<file path="config.mk">
export PLATFORM = asap7
export DESIGN_NAME = soe_monitor
export DESIGN_NICKNAME = d
export VERILOG_FILES = /design/src/rtl/soe_pkg.sv /design/src/rtl/soe_delay_line.sv /design/src/rtl/soe_monitor.sv
export SDC_FILE = /design/constraint.sdc
export NUM_CORES = 1
export LEC_CHECK = 0
export BUFFER_PORTS_ARGS = -buffer_cell BUFx3_ASAP7_75t_R
export CAP_MARGIN = 20
export CORE_MARGIN = 1
export CORE_UTILIZATION = 62
export CORNER = WC
export DETAILED_ROUTE_END_ITERATION = 10
export PLACE_DENSITY = 0.95
export REMOVE_ABC_BUFFERS = 1
export SYNTH_ARGS = -nofsm -noshare
export SYNTH_HDL_FRONTEND = slang
export SYNTH_SLANG_ARGS = --single-unit
</file>
<file path="constraint.sdc">
# times in ps, capacitances in fF
create_clock -name clk -period 1050 [get_ports clk]
set_input_delay 52.5 -clock clk [delete_from_list [all_inputs] [get_ports clk]]
set_output_delay 52.5 -clock clk [all_outputs]
set_load 10 [all_outputs]
</file>
<file path="src/rtl/soe_pkg.sv">
`default_nettype none
// ============================================================================
// Module      : soe_pkg
// Description : Shared types, legal parameter ranges and the saturating
//               increment helper for the sum-of-errors monitor.
// Revision    : 1.0 - initial release
// ============================================================================
package soe_pkg;

  typedef enum logic [1:0] {
    IDLE = 2'd0,
    FILL = 2'd1,
    RUN  = 2'd2,
    DONE = 2'd3
  } soe_state_t;

  localparam int c_num_ch_min = 1;
  localparam int c_num_ch_max = 64;
  localparam int c_delay_min  = 0;
  localparam int c_delay_max  = 15;
  localparam int c_cnt_w_max  = 64;
  localparam int c_fill_w     = 4;

  // Increment val, holding at the all-ones value of a width-bit counter.
  function automatic logic [63:0] sat_inc(input logic [63:0] val, input int width);
    logic [63:0] lim;
    lim = (width >= 64) ? '1 : ((64'd1 << width) - 64'd1);
    return (val >= lim) ? val : val + 64'd1;
  endfunction

endpackage
`default_nettype wire

</file>
<file path="src/rtl/soe_delay_line.sv">
`default_nettype none
// ============================================================================
// Module      : soe_delay_line
// Description : WIDTH-wide, DEPTH-deep shift register; wire when DEPTH=0.
// Revision    : 1.0 - initial release
// ============================================================================
module soe_delay_line
  import soe_pkg::*;
#(
  parameter int WIDTH = 2,
  parameter int DEPTH = 0
) (
  input  logic             clk,
  input  logic             rst,
  input  logic [WIDTH-1:0] d,
  output logic [WIDTH-1:0] q
);

  generate
    if (DEPTH == 0) begin : g_pass
      logic unused_clk_rst;
      assign unused_clk_rst = clk ^ rst;
      assign q              = d;
    end else begin : g_pipe
      logic [WIDTH-1:0] r_stage [DEPTH];

      always_ff @(posedge clk) begin
        if (rst) begin
          for (int i = 0; i < DEPTH; i++) r_stage[i] <= '0;
        end else begin
          r_stage[0] <= d;
          for (int i = 1; i < DEPTH; i++) r_stage[i] <= r_stage[i-1];
        end
      end

      assign q = r_stage[DEPTH-1];
    end
  endgenerate

endmodule
`default_nettype wire

</file>
<file path="src/rtl/soe_monitor.sv">
`default_nettype none
// ============================================================================
// Module      : soe_monitor
// Description : Delayed golden-compare of NUM_CH outputs with saturating
//               per-channel/total error counts and first-error capture.
// Revision    : 1.0 - initial release
// ============================================================================
module soe_monitor
  import soe_pkg::*;
#(
  parameter int NUM_CH = 2,
  parameter int DELAY  = 0,
  parameter int CNT_W  = 32,
  parameter int CYC_W  = 32
) (
  input  logic                    clk,
  input  logic                    rst,
  input  logic                    start,
  input  logic                    abort,
  input  logic [CYC_W-1:0]        max_cycles,
  input  logic [NUM_CH-1:0]       ch_mask,
  input  logic [NUM_CH-1:0]       dut_out,
  input  logic [NUM_CH-1:0]       golden,
  output logic                    busy,
  output logic                    done,
  output logic [CYC_W-1:0]        sample_idx,
  output logic [NUM_CH*CNT_W-1:0] soe_cnt,
  output logic [CNT_W-1:0]        soe_total,
  output logic                    first_err_valid,
  output logic [CYC_W-1:0]        first_err_idx
);

  generate
    if (NUM_CH < c_num_ch_min || NUM_CH > c_num_ch_max) begin : g_bad_num_ch
      $error("soe_monitor: NUM_CH outside legal range");
    end
    if (DELAY < c_delay_min || DELAY > c_delay_max) begin : g_bad_delay
      $error("soe_monitor: DELAY outside legal range");
    end
    if (CNT_W < 1 || CNT_W > c_cnt_w_max) begin : g_bad_cnt_w
      $error("soe_monitor: CNT_W outside legal range");
    end
  endgenerate

  soe_state_t          r_state;
  soe_state_t          w_next;
  logic                w_load;
  logic                w_cmp;
  logic                w_last;
  logic [c_fill_w-1:0] r_fill;
  logic [CYC_W-1:0]    r_max;
  logic [NUM_CH-1:0]   r_mask;
  logic [NUM_CH-1:0]   w_delayed;
  logic [NUM_CH-1:0]   w_mismatch;
  logic [CYC_W-1:0]    r_idx;
  logic [CNT_W-1:0]    r_total;
  logic                r_fev;
  logic [CYC_W-1:0]    r_fei;

  soe_delay_line #(
    .WIDTH (NUM_CH),
    .DEPTH (DELAY)
  ) u_delay (
    .clk (clk),
    .rst (rst),
    .d   (dut_out),
    .q   (w_delayed)
  );

  assign w_mismatch = (w_delayed ^ golden) & r_mask;
  assign w_last     = (r_idx == r_max - CYC_W'(1));

  always_ff @(posedge clk) begin
    if (rst) r_state <= IDLE;
    else     r_state <= w_next;
  end

  always_comb begin
    w_next = r_state;
    w_load = 1'b0;
    w_cmp  = 1'b0;
    busy   = 1'b0;
    done   = 1'b0;
    case (r_state)
      IDLE, DONE: begin
        done = (r_state == DONE);
        // start takes priority over a coincident abort here
        if (start) begin
          w_load = 1'b1;
          if (DELAY > 0)              w_next = FILL;
          else if (max_cycles == '0) w_next = DONE;
          else                        w_next = RUN;
        end
      end
      FILL: begin
        busy = 1'b1;
        if (abort)                                    w_next = DONE;
        else if (r_fill == c_fill_w'(DELAY - 1))      w_next = (r_max == '0) ? DONE : RUN;
      end
      RUN: begin
        busy  = 1'b1;
        w_cmp = 1'b1;
        if (abort || w_last) w_next = DONE;
      end
      default: w_next = IDLE;
    endcase
  end

  always_ff @(posedge clk) begin
    if (rst || w_load)       r_fill <= '0;
    else if (r_state == FILL) r_fill <= r_fill + c_fill_w'(1);
  end

  always_ff @(posedge clk) begin
    if (rst) begin
      r_max   <= '0;
      r_mask  <= '0;
      r_idx   <= '0;
      r_total <= '0;
      r_fev   <= 1'b0;
      r_fei   <= '0;
    end else if (w_load) begin
      r_max   <= max_cycles;
      r_mask  <= ch_mask;
      r_idx   <= '0;
      r_total <= '0;
      r_fev   <= 1'b0;
      r_fei   <= '0;
    end else if (w_cmp) begin
      // index freezes on the final compare so it never passes max_cycles-1
      if (!(abort || w_last)) r_idx <= r_idx + CYC_W'(1);
      if (|w_mismatch) begin
        r_total <= CNT_W'(sat_inc(64'(r_total), CNT_W));
        if (!r_fev) begin
          r_fev <= 1'b1;
          r_fei <= r_idx;
        end
      end
    end
  end

  generate
    for (genvar i = 0; i < NUM_CH; i++) begin : g_ch
      logic [CNT_W-1:0] r_cnt;

      always_ff @(posedge clk) begin
        if (rst || w_load)              r_cnt <= '0;
        else if (w_cmp && w_mismatch[i]) r_cnt <= CNT_W'(sat_inc(64'(r_cnt), CNT_W));
      end

      assign soe_cnt[i*CNT_W +: CNT_W] = r_cnt;
    end
  endgenerate

  assign sample_idx      = r_idx;
  assign soe_total       = r_total;
  assign first_err_valid = r_fev;
  assign first_err_idx   = r_fei;

endmodule
`default_nettype wire

</file>
==> Word level (Yosys, flattened, before mapping) <==
Index checks and enable logic that the tools add are counted.
{ "word_totals": {"reg_bits": 201, "latchBits": 0, "ram_bits": 0, "rom_bits": 0, "inputBits": 42, "out_inout_bits": 163, "elab_cells": 64, "mem_count": 0} }
{ "op_classes": {"add_sub_neg": 6, "n_mul": 0, "div_mod_pow": 0, "magnitude_cmp": 3, "eq_ne": 8, "shift": 0, "mux": 12, "bitwise_logic": 7, "n_reduce_logical": 18} }
{ "op_table": {"columns": ["operator", "n"], "rows": [
  ["adder 32 x 1 -> 32 bit, second input constant", 4],
  ["greater-or-equal comparator 32 bit, second input constant", 3],
  ["logical NOT 32 bit", 2],
  ["equality test 32 bit", 1],
  ["subtractor 32 x 1 -> 32 bit, second input constant", 1],
  ["AND reduction 3 bit", 3],
  ["2-to-1 mux 2 bit", 4],
  ["AND reduction 2 bit", 4],
  ["OR reduction 2 bit", 4],
  ["2-to-1 mux 1 bit", 7],
  ["one-hot mux 2 bit (3 select lines)", 1],
  ["NOT 1 bit", 5],
  ["adder 4 x 1 -> 4 bit, second input constant", 1],
  ["equality test 2 bit, second input constant", 2],
  ["equality test 4 bit, second input constant", 1],
  ["!= test 2 bit, second input constant", 2],
  ["!= test 3 bit, second input constant", 1],
  ["bitwise AND 2 bit", 1],
  ["equality test 2 x 1 -> 1 bit, second input constant", 1],
  ["logical AND 1 bit", 2],
  ["logical NOT 2 bit", 1],
  ["logical OR 1 bit", 2],
  ["XOR 2 bit", 1]
]} }

==> Longest topological paths before layout <==
Gate-level depths: netlist (run 1).
{ "depth": {"ltp_word": 5, "ltp_mapped": 13, "mapped_depth_nobuf": 9} }

==> By module <==
From an unflattened synthesis (run 1), not the netlist that was laid out.
{ "unflattened": {"hier_cells": 1268, "hier_area_um2": 156.283} }
{ "by_module_without_submodules": {"columns": ["module", "n_inst", "cells_per_inst", "area_each_um2", "seq_area_each_um2"], "rows": [
  ["soe_monitor", 1, 1266, 156.137, 58.612],
  ["soe_delay_line", 1, 2, 0.146, 0.000]
]} }

==> Worst setup path before layout (run 1) <==
No wires, ideal clock.
{ "synth_path": {"kind": "register to register", "from": "reg r_idx[0] (netlist: sample_idx[0])", "to": "reg r_idx[30] (netlist: sample_idx[30])", "setup_time_ps": 30.0, "arrival_time_ps": 725.3, "t_required_ps": 1020.0, "slack_ps": 294.6, "path_stages_with_launch": 10, "path_buffers": 0, "path_cell_list": "DFFHQNx1 > OR3x1 > OR4x1 > OR4x1 > OR3x1 > OR4x1 > OR4x1 > OR5x1 > OR4x1 > NAND2x1"} }
{ "synth_via": {"elab_chain_len": 4, "elab_cells_between_ends": 5, "classes_between": "add/sub (1); eq/ne (1); bitwise (1); reduce/logical (2)"} }
{ "synth_lines": {"columns": ["item", "line_no", "text"], "rows": [
  ["start: declaration", "soe_monitor.sv:55", "logic [CYC_W-1:0] r_idx;"],
  ["start signal: assignment", "soe_monitor.sv:131", "if (!(abort || w_last)) r_idx <= r_idx + CYC_W'(1);"],
  ["branches (longest 4 deep; another with adder 32 x 1 -> 32 bit)", null, null]
]} }
Parallel ways; which one is timed is not known.
A chain may end at the register's enable or synchronous reset.

==> Final worst setup path (run 1) <==
{ "layout_path": {"from": "reg r_max[2]", "to": "reg r_idx[25] (netlist: sample_idx[25])"} }
{ "layout_via": {"elab_chain_len": 5} }
{ "layout_lines": {"columns": ["item", "line_no", "text"], "rows": [
  ["start: declaration", "soe_monitor.sv:51", "logic [CYC_W-1:0] r_max;"],
  ["start signal: assignment", "soe_monitor.sv:123", "r_max <= max_cycles;"],
  ["subtractor 32 x 1 -> 32 bit", "soe_monitor.sv:71", "assign w_last = (r_idx == r_max - CYC_W'(1));"],
  ["equality test 32 bit", "soe_monitor.sv:71", null],
  ["logical OR 1 bit", "soe_monitor.sv:131", null],
  ["NOT 1 bit (no line)", null, null],
  ["AND reduction 2 bit (no line)", null, null]
]} }
Every way passes these cells.

==> impl_table.tex, run 1 <==
\begin{tabular}{lr}
\hline
Metric & Value \\
\hline
\multicolumn{2}{l}{\textbf{Outcome}} \\
\quad Status & finished, final reports clean \\
\multicolumn{2}{l}{\textbf{Timing}} \\
\quad Post-route fraction of the period consumed by the critical path & 85.2\% \\
\quad Worst-margin pin slew & 261 ps \\
\quad Least setup slack across all paths after layout & 155 ps \\
\quad Final critical path time including I/O delays and setup & 895 ps \\
\quad Number of setup violations in the final report & 0 \\
\quad Post-route setup TNS & 0 ps \\
\quad Max-slew headroom at the worst pin & 18.4\% \\
\quad Number of max-slew violations in the final report & 0 \\
\quad Final-layout worst hold slack & 5.59 ps \\
\quad Final hold violation count & 0 \\
\quad Post-route clock skew & 12.4 ps \\
\quad Unrepaired setup endpoints after global routing & false \\
\quad Maximum frequency from static timing analysis & roughly 1100 MHz \\
\multicolumn{2}{l}{\textbf{Critical path}} \\
\quad Highest net fanout along the worst path & 20 \\
\quad Maximum cell stage delay along the critical path & 158 ps \\
\quad Startpoint types & flop \\
\quad Gate family responsible for the most delay along the worst path & simple AND/OR/NAND/NOR gates \\
\quad Kind of end point of the critical path & flop \\
\quad Library cell contributing the largest single delay on the critical path & AND5x1 \\
\quad Data required time of the worst path & about 1200 ps \\
\quad Buffer and inverter count on the worst path & 1 \\
\quad CP cell instances & AND5x1 > AND4x1 > AND4x1 > XNOR2x2 > AND3x1 > AND4x1 > AOI21x1 > BUFx2 > AND5x1 > AO21x1 \\
\quad Data arrival time of the critical path & 1012 ps \\
\quad Critical path type & flop to flop \\
\quad Most frequent CP cell & AND4x1 \\
\multicolumn{2}{l}{\textbf{Yosys}} \\
\quad Synthesized instance count & approximately 1,300 \\
\quad Sequential area share after synthesis & 37.5\% \\
\quad Dominant cell by count in the synthesized netlist & DFFHQNx1 \\
\quad Async S/R FF share, synth & 0\% \\
\quad Cell variety after synth & 29 \\
\quad Average cell area after synthesis & 0.123 um\^{}2 \\
\quad Number of warnings reported in the yosys synthesis log & 1 \\
\quad Top cells by count, synth & 201 x DFFHQNx1, 176 x INVx1, 132 x BUFx2, 122 x NAND2x1, 96 x AND3x1 \\
\quad Flip-flop cell with the highest count after synthesis & DFFHQNx1 \\
\quad Share of the synthesized area in the top cell type & $\sim$38\% \\
\quad Largest cells by area after synthesis & DFFHQNx1 38\%, NAND2x1 6.8\%, XNOR2x2 6.3\% \\
\quad Total of flip-flops plus latches after synthesis & roughly 200 \\
\quad Synthesized cell area & 156 um\^{}2 \\
\quad Cell type with the largest total area after synthesis & DFFHQNx1 \\
\multicolumn{2}{l}{\textbf{Route}} \\
\quad Count of antenna-violating nets left after detailed routing & 0 \\
\quad \# DRC & 0 \\
\quad Routed wirelength normalized by instance count & 2.17 um \\
\quad Via count & about 12,000 \\
\quad Number of DRC violations after detailed-routing iteration 0 & 283 \\
\quad Routed wire length & 3440 um \\
\quad Avg Vias per Cell & 7.54 \\
\quad Router iterations before antenna repair & 4 \\
\multicolumn{2}{l}{\textbf{Final layout}} \\
\quad Diode count & 0 \\
\quad Combined area of the multi-input logic cells & 80.2 um\^{}2 \\
\quad Filler cell count in the final layout & 1,063 \\
\quad Total Nets Final & 1,488 \\
\quad Total area of sequential cells & approximately 60 um\^{}2 \\
\quad Final Core Density & 72.9\% \\
\quad Synthesis-to-layout area growth & 15.7\% \\
\quad Share of cells above drive strength 1 & 41.0\% \\
\multicolumn{2}{l}{\textbf{Clock tree}} \\
\quad Clock Sinks & around 200 \\
\quad Maximum number of buffers from clock root to sink & 3 \\
\quad Number of CTS-inserted buffers & 25 \\
\quad Clock-pin slew of the registers on the worst-case setup and hold paths & 24 ps \\
\quad Maximum level of the CTS H-tree & 1 \\
\quad Source-to-sink clock delay at the later pin of the worst-skew pair & 144 ps \\
\quad CTS tree & done \\
\quad Count of cells resized by post-cts repair & 0 \\
\quad Clock root buffer master & BUFx4 \\
\multicolumn{2}{l}{\textbf{Pwr}} \\
\quad Total power consumption of the routed design & 0.430 mW \\
\quad Pwr/cell area & about 2400 nW/um\^{}2 \\
\quad IR drop worst, VDD & 1340 uV \\
\quad Leakage power summed over all cells & 2620 nW \\
\multicolumn{2}{l}{\textbf{Floorplan}} \\
\quad Core box area & 248 um\^{}2 \\
\quad Initial standard-cell utilization of the core & between 60\% and 70\% \\
\quad Die outline area & 319 um\^{}2 \\
\quad Floorplan row count & 58 \\
\quad X dimension of the die & 17.9 um \\
\quad Number of placed I/O pins & 205 \\
\quad Vertical extent of the die & 17.9 um \\
\multicolumn{2}{l}{\textbf{GRT}} \\
\quad Overflow left after global routing & 0 \\
\quad Overall global routing resource usage & 12.5\% \\
\quad Pin count of the biggest net entering global routing & 99 \\
\quad Wire length of the first global-routing pass & 5390 um \\
\quad Vias in the first global route & about 11,000 \\
\multicolumn{2}{l}{\textbf{Worst hold path}} \\
\quad Worst min path class & primary input to flop \\
\multicolumn{2}{l}{\textbf{Placement}} \\
\quad Post-DP HPWL & 2370 um \\
\quad Number of buffer cells added on primary ports & between 200 and 250 \\
\quad Dpl ws & 173 ps \\
\quad GP Congestion & 0.610 \\
\multicolumn{2}{l}{\textbf{Flow run}} \\
\quad Maxcap violations & 0 \\
\hline
\end{tabular}
## kinds of logic (layout without fill, tap and decap cells)
logic type	count (synthesis)	count (layout)	synth area share, %
simple gates	491	491	29.3
buf+inv	308	507	11.1
flops	201	201	37.5
compound gates	180	180	13.3
xor+xnor	86	86	8.83
## state kept, by name, summed over array words and instances (netlist names)
| register | flops |
|---|---|
| r_fill | 4 |
| r_mask | 2 |
| g_ch.r_cnt | 64 |
| first_err_idx | 32 |
| r_max | 32 |
| r_state | 2 |
| sample_idx | 32 |
| soe_total | 32 |
| first_err_valid | 1 |
## per-stage QoR
stage	instance area, um^2	std cells
2_1_floorplan	147	1134
3_3_place_gp	168	1461
3_5_place_dp	168	1461
4_1_cts	181	1580
5_1_grt	181	1581
6_report	181	1581
## routing by layer
metal / global-route usage (%) / up-vias / routed length [um]
M1: - / 4562 / -
M2: 29.0 / 6219 / 1210
M3: 25.8 / 973 / 1700
M4: 3.35 / 160 / 414
M5: 2.82 / 0 / 113
M6: 0 / 0 / 0
M7: 0 / - / 0
## timing repair
action	in CTS	in global routing
hold endpoints to repair	36	1
hold buffers	73	1
setup buffers	0	0
## final timing paths
check	from	endpoint	slack [ps]	depth (start not counted)
min	start	r_state[1]	6	5
min reg2reg	soe_total[31]	soe_total[30]	77	1
max	r_max[2]	sample_idx[25]	155	10
max reg2reg	r_max[2]	sample_idx[25]	155	10
## cell usage in the layout (no fill, tap or decap), types with 2 or more instances in the layout
cell type,n
AND4x1,31
OA31x2,2
NOR3x1,5
OAI21x1,31
BUFx2,85
AOI211x1,5
OR2x2,41
AND3x1,96
OR4x1,34
BUFx3,205
NOR2x1,13
BUFx8,22
NAND3x1,4
XOR2x2,25
AOI21x1,12
OAI22x1,2
BUFx10,6
INVx1,176
AND2x2,40
BUFx4,3
OA21x2,17
OA211x2,82
AO21x1,24
OR3x1,66
NAND2x1,122
OR5x1,17
XNOR2x2,61
BUFx4f,6
AND5x1,22
DFFHQNx1,201
## power breakdown
group	internal [mW]	switching, mW	leakage (nW)
registers	0.186	0.00784	515
clock network	0.0919	0.0642	124
logic	0.0386	0.0383	1980
## area by class of cell
class	instances	area share, %
Clock buffer	44	3.65
Clock inverter	2	0.105
Inverter	176	4.26
Multi-Input combinational cell	757	44.4
Sequential cell	201	32.5
Tap cell	116	1.87
Timing Repair Buffer	285	13.2
## tightest hold or removal path: stages
cell    delay (ps)
BUFx3           21
INVx1           19
AND2x2          32
OA21x2          31
NOR2x1          13
Note: power is estimated with default switching activity, not from simulation.
==> run 2, diff against run 1 <==
Settings changed: CORE_UTILIZATION 62 to 55, PLACE_DENSITY 0.95 to 0.9.
==> impl_table.tex, run 2 (synthesis gave the netlist of run 1 again) <==
\begin{tabular}{lr}
\hline
Metric & Value \\
\hline
\multicolumn{2}{l}{\textbf{Route}} \\
\quad \# DRC & 0 (unchanged) \\
\quad Routed wire length & 3300 um (was 3440 um) \\
\quad Number of DRC violations after detailed-routing iteration 0 & 288 (was 283) \\
\quad Avg Vias per Cell & 7.38 (was 7.54) \\
\quad Router iterations before antenna repair & 4 (unchanged) \\
\quad Routed wirelength normalized by instance count & 2.08 um (was 2.17 um) \\
\quad Count of antenna-violating nets left after detailed routing & 0 (unchanged) \\
\quad Via count & 11,692 (was 11,914) \\
\multicolumn{2}{l}{\textbf{Worst hold path}} \\
\quad Worst min path class & primary input to flop (unchanged) \\
\quad Hold endpoint & r\_state[1] (unchanged) \\
\quad Origin of the worst min-delay path & abort (was start) \\
\quad Min-Delay Path Depth & 5 (unchanged) \\
\multicolumn{2}{l}{\textbf{Clock tree}} \\
\quad Source-to-sink clock delay at the later pin of the worst-skew pair & 143 ps (was 144 ps) \\
\quad Count of cells resized by post-cts repair & 0 (unchanged) \\
\quad Clock-pin slew of the registers on the worst-case setup and hold paths & 23 ps (was 24 ps) \\
\quad Clock root buffer master & BUFx4 (unchanged) \\
\quad CTS tree & done (unchanged) \\
\quad Maximum level of the CTS H-tree & 1 (unchanged) \\
\quad Maximum number of buffers from clock root to sink & 3 (unchanged) \\
\quad Clock Sinks & 201 (unchanged) \\
\quad Number of CTS-inserted buffers & 25 (unchanged) \\
\multicolumn{2}{l}{\textbf{Critical path}} \\
\quad Startpoint types & flop (unchanged) \\
\quad Cell depth of the worst flop-to-flop path & 12 (was 10) \\
\quad Highest net fanout along the worst path & 15 (was 20) \\
\quad Critical path type & flop to flop (unchanged) \\
\quad Data arrival time of the critical path & 979 ps (was 1012 ps) \\
\quad Data required time of the worst path & 1171 ps (was 1166 ps) \\
\quad RR Startpoint & r\_max[2] (unchanged) \\
\quad Kind of end point of the critical path & flop (unchanged) \\
\quad Endpoint of the most critical register-to-register path & r\_state[0] (was sample\_idx[25]) \\
\quad R2R setup slack & 193 ps (was 155 ps) \\
\multicolumn{2}{l}{\textbf{Final layout}} \\
\quad Max reg flops & 64 (unchanged) \\
\quad Filler cell count in the final layout & 1,253 (was 1,063) \\
\quad Share of cells above drive strength 1 & 40.8\% (was 41.0\%) \\
\quad Synthesis-to-layout area growth & 15.1\% (was 15.7\%) \\
\quad Total area of sequential cells & 58.6 um\^{}2 (unchanged) \\
\quad Leading cell types in the layout, fill and taps excluded & 206 x BUFx3, 201 x DFFHQNx1, 176 x INVx1, 122 x NAND2x1, 96 x AND3x1 (was 205 x BUFx3, 201 x DFFHQNx1, 176 x INVx1, 122 x NAND2x1, 96 x AND3x1) \\
\quad Diode count & 0 (unchanged) \\
\quad Total Nets Final & 1,488 (unchanged) \\
\quad Combined area of the multi-input logic cells & 80.2 um\^{}2 (unchanged) \\
\quad Commonest non-fill, non-tap cell in the layout & BUFx3 (unchanged) \\
\quad Top register by number of flip-flops & g\_ch.r\_cnt (unchanged) \\
\multicolumn{2}{l}{\textbf{Pwr}} \\
\quad IR drop worst, VDD & 1130 uV (was 1340 uV) \\
\quad Part of the total power dissipated in sequential elements & 47.5\% (was 45.3\%) \\
\quad Internal power summed over all cells & 0.300 mW (was 0.317 mW) \\
\quad Clock Power Share & 33.4\% (was 36.3\%) \\
\quad Leakage power summed over all cells & 2600 nW (was 2620 nW) \\
\quad Pwr/cell area & 2280 nW/um\^{}2 (was 2380 nW/um\^{}2) \\
\quad Net Sw Frac & 26.3\% (was 25.7\%) \\
\quad Combinational share of power & 19.1\% (was 18.3\%) \\
\quad Net Sw Power & 0.108 mW (was 0.110 mW) \\
\multicolumn{2}{l}{\textbf{Floorplan}} \\
\quad Number of placed I/O pins & 205 (unchanged) \\
\quad Die outline area & 355 um\^{}2 (was 319 um\^{}2) \\
\quad Initial standard-cell utilization of the core & 55.5\% (was 63.0\%) \\
\quad Core box area & 281 um\^{}2 (was 248 um\^{}2) \\
\quad Vertical extent of the die & 18.8 um (was 17.9 um) \\
\quad Floorplan row count & 62 (was 58) \\
\quad X dimension of the die & 18.8 um (was 17.9 um) \\
\multicolumn{2}{l}{\textbf{GRT}} \\
\quad Pin count of the biggest net entering global routing & 84 (was 99) \\
\quad Wire length of the first global-routing pass & 5250 um (was 5390 um) \\
\quad Overflow left after global routing & 0 (unchanged) \\
\quad Overall global routing resource usage & 10.9\% (was 12.5\%) \\
\quad Vias in the first global route & 10,759 (was 10,817) \\
\multicolumn{2}{l}{\textbf{Placement}} \\
\quad GP Congestion & 0.593 (was 0.610) \\
\quad Post-DP HPWL & 2370 um (about the same) \\
\quad Dpl ws & 211 ps (was 173 ps) \\
\quad Number of buffer cells added on primary ports & 204 (unchanged) \\
\multicolumn{2}{l}{\textbf{Timing}} \\
\quad Final critical path time including I/O delays and setup & 857 ps (was 895 ps) \\
\quad Least setup slack across all paths after layout & 193 ps (was 155 ps) \\
\quad Post-route fraction of the period consumed by the critical path & 81.6\% (was 85.2\%) \\
\quad Number of setup violations in the final report & 0 (unchanged) \\
\quad Number of max-slew violations in the final report & 0 (unchanged) \\
\quad Worst-margin pin slew & 270 ps (was 261 ps) \\
\quad Maximum frequency from static timing analysis & 1170 MHz (was 1120 MHz) \\
\quad Final hold violation count & 0 (unchanged) \\
\quad Post-route setup TNS & 0 ps (unchanged) \\
\quad Max-slew headroom at the worst pin & 15.5\% (was 18.4\%) \\
\quad Unrepaired setup endpoints after global routing & false (unchanged) \\
\quad Post-route clock skew & 13.4 ps (was 12.4 ps) \\
\multicolumn{2}{l}{\textbf{Flow run}} \\
\quad Maxcap violations & 0 (unchanged) \\
\multicolumn{2}{l}{\textbf{Outcome}} \\
\quad Status & finished, final reports clean (unchanged) \\
\hline
\end{tabular}
==> run 2: changes by cell type in the layout (fill, tap and decap cells not counted) <==
cell,previous run,this run
BUFx4f,6,4
INVx5,0,1
INVx3,1,2
BUFx3,205,206
BUFx5,1,0
BUFx2,85,86
INVx6,1,0
BUFx10,6,1
==> run 2: layout make-up <==
type / count / share of cell area (%)
Sequential cell: 201 / 32.6
Tap cell: 124 / 2.01
Timing Repair Buffer: 285 / 13.3
Clock inverter: 3 / 0.138
Multi-Input combinational cell: 757 / 44.7
Inverter: 176 / 4.29
Clock buffer: 38 / 3.01
==> run 2: how the worst max path moves through the flow <==
| stage | slack (ps) | startpoint | cells past startpoint | end |
|---|---|---|---|---|
| after floorplan | 73 | r_state[0] | 7 | sample_idx[10] |
| after global placement | 225 | r_max[2] | 11 | sample_idx[29] |
| after detailed placement | 211 | r_max[2] | 11 | sample_idx[29] |
| after CTS | 204 | r_max[2] | 12 | r_state[0] |
| after global routing | 175 | r_max[2] | 12 | r_state[0] |
| final | 193 | r_max[2] | 12 | r_state[0] |
==> run 2: power groups by stage <==
stage          Combinational, mW  Clock [mW]  Sequential [mW]
6_report                  0.0785       0.137            0.195
5_1_grt                   0.0814       0.144            0.195
2_1_floorplan             0.0620           0            0.199
3_3_place_gp              0.0730           0            0.200
4_1_cts                   0.0774       0.137            0.195
3_5_place_dp              0.0735           0            0.201
==> run 2: what timing repair did <==
item / CTS / global route
hold buffers: 73 / 0
endpoints found under the hold margin: 36 / 0
setup buffers: 0 / 0
==> run 2: worst max-delay path, cell delays in order (launching register included) <==
cell and delay [ps]:
DFFHQNx1 123, AND5x1 114, BUFx2 73, AND5x1 74
XNOR2x2 40, AND3x1 37, AND5x1 62, AND4x1 52
AOI21x1 66, BUFx2 85, OR3x1 59, AOI21x1 17
BUFx2 28
==> run 2: layer usage <==
metal  track usage (%)  vias to the layer above  routed length [um]
M7                   0                        -                   0
M3                22.4                      848                1610
M2                24.7                     6119                1240
M4                2.81                      168                 320
M6                   0                        0                   0
M5                2.91                        0                 129
M1                   -                     4557                   -
==> run 2: stage by stage <==
stage / std cells / cell area (um^2) / utilization [%] / power, mW / hold WS (ps)
6_report: 1584 / 180 / 63.9 / 0.410 / 10.4
5_1_grt: 1584 / 180 / 63.9 / 0.420 / 1.66
4_1_cts: 1584 / 180 / 63.9 / 0.409 / 2.70
3_5_place_dp: 1470 / 169 / 60.0 / 0.274 / 75.7
3_3_place_gp: 1470 / 169 / 60.0 / 0.273 / 74.8
2_1_floorplan: 1134 / 147 / - / 0.261 / 43.8
==> run 3, diff against run 2 <==
Settings changed: ABC_AREA set to 1, CORE_UTILIZATION 55 to 53.
Clock period 1050 ps to 720 ps, I/O delays scaled along.
==> impl_table.tex, run 3 <==
\begin{tabular}{lr}
\hline
Metric & Value \\
\hline
\multicolumn{2}{l}{\textbf{Final layout}} \\
\quad Commonest non-fill, non-tap cell in the layout & INVx1 (was BUFx3) \\
\quad Synthesis-to-layout area growth & 17.0\% (was 15.1\%) \\
\quad Leading cell types in the layout, fill and taps excluded & 244 x INVx1, 209 x BUFx3, 201 x DFFHQNx1, 187 x NAND2x1, 144 x NOR2x1 (was 206 x BUFx3, 201 x DFFHQNx1, 176 x INVx1, 122 x NAND2x1, 96 x AND3x1) \\
\quad Diode count & 0 (unchanged) \\
\quad Max reg flops & 64 (unchanged) \\
\quad Top register by number of flip-flops & g\_ch.r\_cnt (unchanged) \\
\quad Share of cells above drive strength 1 & 36.1\% (was 40.8\%) \\
\quad Total Nets Final & 1,824 (was 1,488) \\
\quad Final design area excluding fillers & 210 um\^{}2 (was 180 um\^{}2) \\
\multicolumn{2}{l}{\textbf{Yosys}} \\
\quad Share of the synthesized area in the top cell type & 32.6\% (was 37.5\%) \\
\quad Synthesized instance count & 1,512 (was 1,266) \\
\quad Number of warnings reported in the yosys synthesis log & 1 (unchanged) \\
\quad Total of flip-flops plus latches after synthesis & 201 (unchanged) \\
\quad Area share of fa/ha/maj cells after synthesis & 0\% (unchanged) \\
\quad Cell type with the largest total area after synthesis & DFFHQNx1 (unchanged) \\
\quad Dominant cell by count in the synthesized netlist & INVx1 (was DFFHQNx1) \\
\quad Sequential area share after synthesis & 32.6\% (was 37.5\%) \\
\quad Average cell area after synthesis & 0.119 um\^{}2 (was 0.123 um\^{}2) \\
\quad Basic-gate share of the synthesized area counting and, or, nand and nor cells & 30.0\% (was 29.3\%) \\
\quad Cell variety after synth & 37 (was 29) \\
\quad Xor and xnor fraction of the mapped netlist area & 6.72\% (was 8.83\%) \\
\quad Largest cells by area after synthesis & DFFHQNx1 33\%, NAND2x1 9.1\%, NOR2x1 7.0\% (was DFFHQNx1 38\%, NAND2x1 6.8\%, XNOR2x2 6.3\%) \\
\quad Share of the synthesized area in compound gates (AO/OA/AOI/OAI) & 20.1\% (was 13.3\%) \\
\quad Dominant combinational cell family by area after synthesis & simple AND/OR/NAND/NOR gates (unchanged) \\
\quad Flip-flop cell with the highest count after synthesis & DFFHQNx1 (unchanged) \\
\quad Async S/R FF share, synth & 0\% (unchanged) \\
\quad Synthesized cell area & 180 um\^{}2 (was 156 um\^{}2) \\
\quad Top cells by count, synth & 246 x INVx1, 201 x DFFHQNx1, 187 x NAND2x1, 144 x NOR2x1, 108 x AOI21x1 (was 201 x DFFHQNx1, 176 x INVx1, 132 x BUFx2, 122 x NAND2x1, 96 x AND3x1) \\
\multicolumn{2}{l}{\textbf{GRT}} \\
\quad Pin count of the biggest net entering global routing & 75 (was 84) \\
\quad Vias in the first global route & 12,740 (was 10,759) \\
\quad Wire length of the first global-routing pass & 5920 um (was 5250 um) \\
\quad Overall global routing resource usage & 10.7\% (was 10.9\%) \\
\quad Overflow left after global routing & 0 (unchanged) \\
\multicolumn{2}{l}{\textbf{Clock tree}} \\
\quad Clock Sinks & 201 (unchanged) \\
\quad Clock-pin slew of the registers on the worst-case setup and hold paths & 23 ps (about the same) \\
\quad CTS tree & done (unchanged) \\
\quad Clock root buffer master & BUFx4 (unchanged) \\
\quad Maximum level of the CTS H-tree & 1 (unchanged) \\
\quad Maximum number of buffers from clock root to sink & 3 (unchanged) \\
\quad Source-to-sink clock delay at the later pin of the worst-skew pair & 141 ps (was 143 ps) \\
\quad Number of CTS-inserted buffers & 26 (was 25) \\
\multicolumn{2}{l}{\textbf{Floorplan}} \\
\quad X dimension of the die & 20.4 um (was 18.8 um) \\
\quad Initial standard-cell utilization of the core & 54.1\% (was 55.5\%) \\
\quad Number of placed I/O pins & 205 (unchanged) \\
\quad Die outline area & 416 um\^{}2 (was 355 um\^{}2) \\
\quad Vertical extent of the die & 20.4 um (was 18.8 um) \\
\quad Floorplan row count & 67 (was 62) \\
\quad Core box area & 332 um\^{}2 (was 281 um\^{}2) \\
\multicolumn{2}{l}{\textbf{Critical path}} \\
\quad Highest net fanout along the worst path & 24 (was 15) \\
\quad Cell depth of the worst flop-to-flop path & 15 (was 12) \\
\quad Startpoint types & flop (unchanged) \\
\quad Kind of end point of the critical path & flop (unchanged) \\
\quad Critical path type & flop to flop (unchanged) \\
\quad Data required time of the worst path & 837 ps (was 1171 ps) \\
\quad Data arrival time of the critical path & 811 ps (was 979 ps) \\
\multicolumn{2}{l}{\textbf{Outcome}} \\
\quad Status & finished, final reports clean (unchanged) \\
\multicolumn{2}{l}{\textbf{Pwr}} \\
\quad IR drop worst, VDD & 1110 uV (was 1130 uV) \\
\quad Total power consumption of the routed design & 0.661 mW (was 0.410 mW) \\
\quad Pwr/cell area & 3150 nW/um\^{}2 (was 2280 nW/um\^{}2) \\
\quad Leakage power summed over all cells & 2890 nW (was 2600 nW) \\
\multicolumn{2}{l}{\textbf{Timing}} \\
\quad Number of max-slew violations in the final report & 0 (unchanged) \\
\quad Max-slew headroom at the worst pin & 31.8\% (was 15.5\%) \\
\quad Post-route fraction of the period consumed by the critical path & 96.4\% (was 81.6\%) \\
\quad Unrepaired setup endpoints after global routing & false (unchanged) \\
\quad Number of setup violations in the final report & 0 (unchanged) \\
\quad Final-layout worst hold slack & 10.1 ps (was 10.4 ps) \\
\quad Final hold violation count & 0 (unchanged) \\
\quad Post-route setup TNS & 0 ps (unchanged) \\
\quad Final critical path time including I/O delays and setup & 694 ps (was 857 ps) \\
\quad Worst-margin pin slew & 218 ps (was 270 ps) \\
\quad Maximum frequency from static timing analysis & 1440 MHz (was 1170 MHz) \\
\quad Least setup slack across all paths after layout & 25.6 ps (was 193 ps) \\
\quad Post-route clock skew & 10.3 ps (was 13.4 ps) \\
\multicolumn{2}{l}{\textbf{Flow run}} \\
\quad Maxcap violations & 0 (unchanged) \\
\multicolumn{2}{l}{\textbf{Placement}} \\
\quad Number of buffer cells added on primary ports & 204 (unchanged) \\
\quad Dpl cell area & 196 um\^{}2 (was 169 um\^{}2) \\
\quad GP Congestion & 0.573 (was 0.593) \\
\quad Dpl ws & 30.2 ps (was 211 ps) \\
\quad Post-DP HPWL & 2730 um (was 2370 um) \\
\multicolumn{2}{l}{\textbf{Worst hold path}} \\
\quad Min-Delay Path Depth & 5 (unchanged) \\
\quad Worst min path class & primary input to flop (unchanged) \\
\multicolumn{2}{l}{\textbf{Route}} \\
\quad Routed wire length & 3720 um (was 3300 um) \\
\quad M2 wire length & 1310 um (was 1240 um) \\
\quad Count of antenna-violating nets left after detailed routing & 0 (unchanged) \\
\quad WL M3 & 1910 um (was 1610 um) \\
\quad Routed wirelength normalized by instance count & 1.92 um (was 2.08 um) \\
\quad M4 routed WL & 361 um (was 320 um) \\
\quad \# DRC & 0 (unchanged) \\
\quad Via count & 13,126 (was 11,692) \\
\quad Number of DRC violations after detailed-routing iteration 0 & 242 (was 288) \\
\quad Router iterations before antenna repair & 4 (unchanged) \\
\quad Avg Vias per Cell & 6.79 (was 7.38) \\
\hline
\end{tabular}
run 3: worst max-delay path, cell delays in order (launching register included):
cell and delay [ps]:
DFFHQNx1 113, NAND2x2 56, NOR3x2 53, NAND2x2 46, NOR2x2 32, NAND3x1 50
XNOR2x2 69, INVx1 17, NAND2x1 16, NOR2x1 19, NAND2x1 19, OAI21x1 24
BUFx3 73, NAND3x1 27, AOI21x1 21, BUFx2 28
run 3: cell families after synthesis:
family,count (synthesis)
AO/OA/AOI/OAI,323
XOR/XNOR,75
buffers and inverters,349
flip-flops,201
AND/OR/NAND/NOR,564
run 3: cell type report:
type | count | area (um^2)
tap | 134 | 3.91
timing repair buffer | 336 | 27.9
multi-input combinational | 962 | 102
fill | 1581 | 122
clock inverter | 1 | 0.0729
inverter | 255 | 11.4
sequential | 201 | 58.6
clock buffer | 45 | 6.17
run 3: per-stage QoR:
stage / utilization [%] / std cells
finish: 63.3 / 1934
CTS: 63.1 / 1928
global route: 63.3 / 1934
global placement: 58.9 / 1777
detailed placement: 58.9 / 1777
floorplan: - / 1418
run 3: final timing paths:
path / startpoint / end / slack, ps
worst max-delay path: r_max[1] / r_state[0] / 26
worst min-delay path: ch_mask[0] / r_mask[0] / 10
worst max register to register: r_max[1] / r_state[0] / 26
worst min register to register: g_ch[1].r_cnt[24] / g_ch[1].r_cnt[24] / 78
run 3: layer usage:
| metal | vias up | part of all wire (%) | GRT usage (%) |
|---|---|---|---|
| M4 | 159 | 9.7 | 2.61 |
| M3 | 715 | 51 | 23.9 |
| M6 | 0 | 0 | 0 |
| M7 | - | 0 | 0 |
| M1 | 5312 | - | - |
| M2 | 6940 | 35 | 22.5 |
| M5 | 0 | 3.8 | 2.44 |
run 3: timing repair:
item                                   4_1_cts  5_1_grt
gates resized for setup                      0        0
hold buffers                               105        1
setup buffers                                0        5
setup endpoints to repair                    0        6
endpoints found under the hold margin       36        1
run 3: where the power goes:
group          leakage (nW)  internal (mW)  switching (mW)
registers               515          0.274          0.0101
logic                  2260         0.0680          0.0936
clock network           110          0.121          0.0913
total                  2890          0.464           0.195
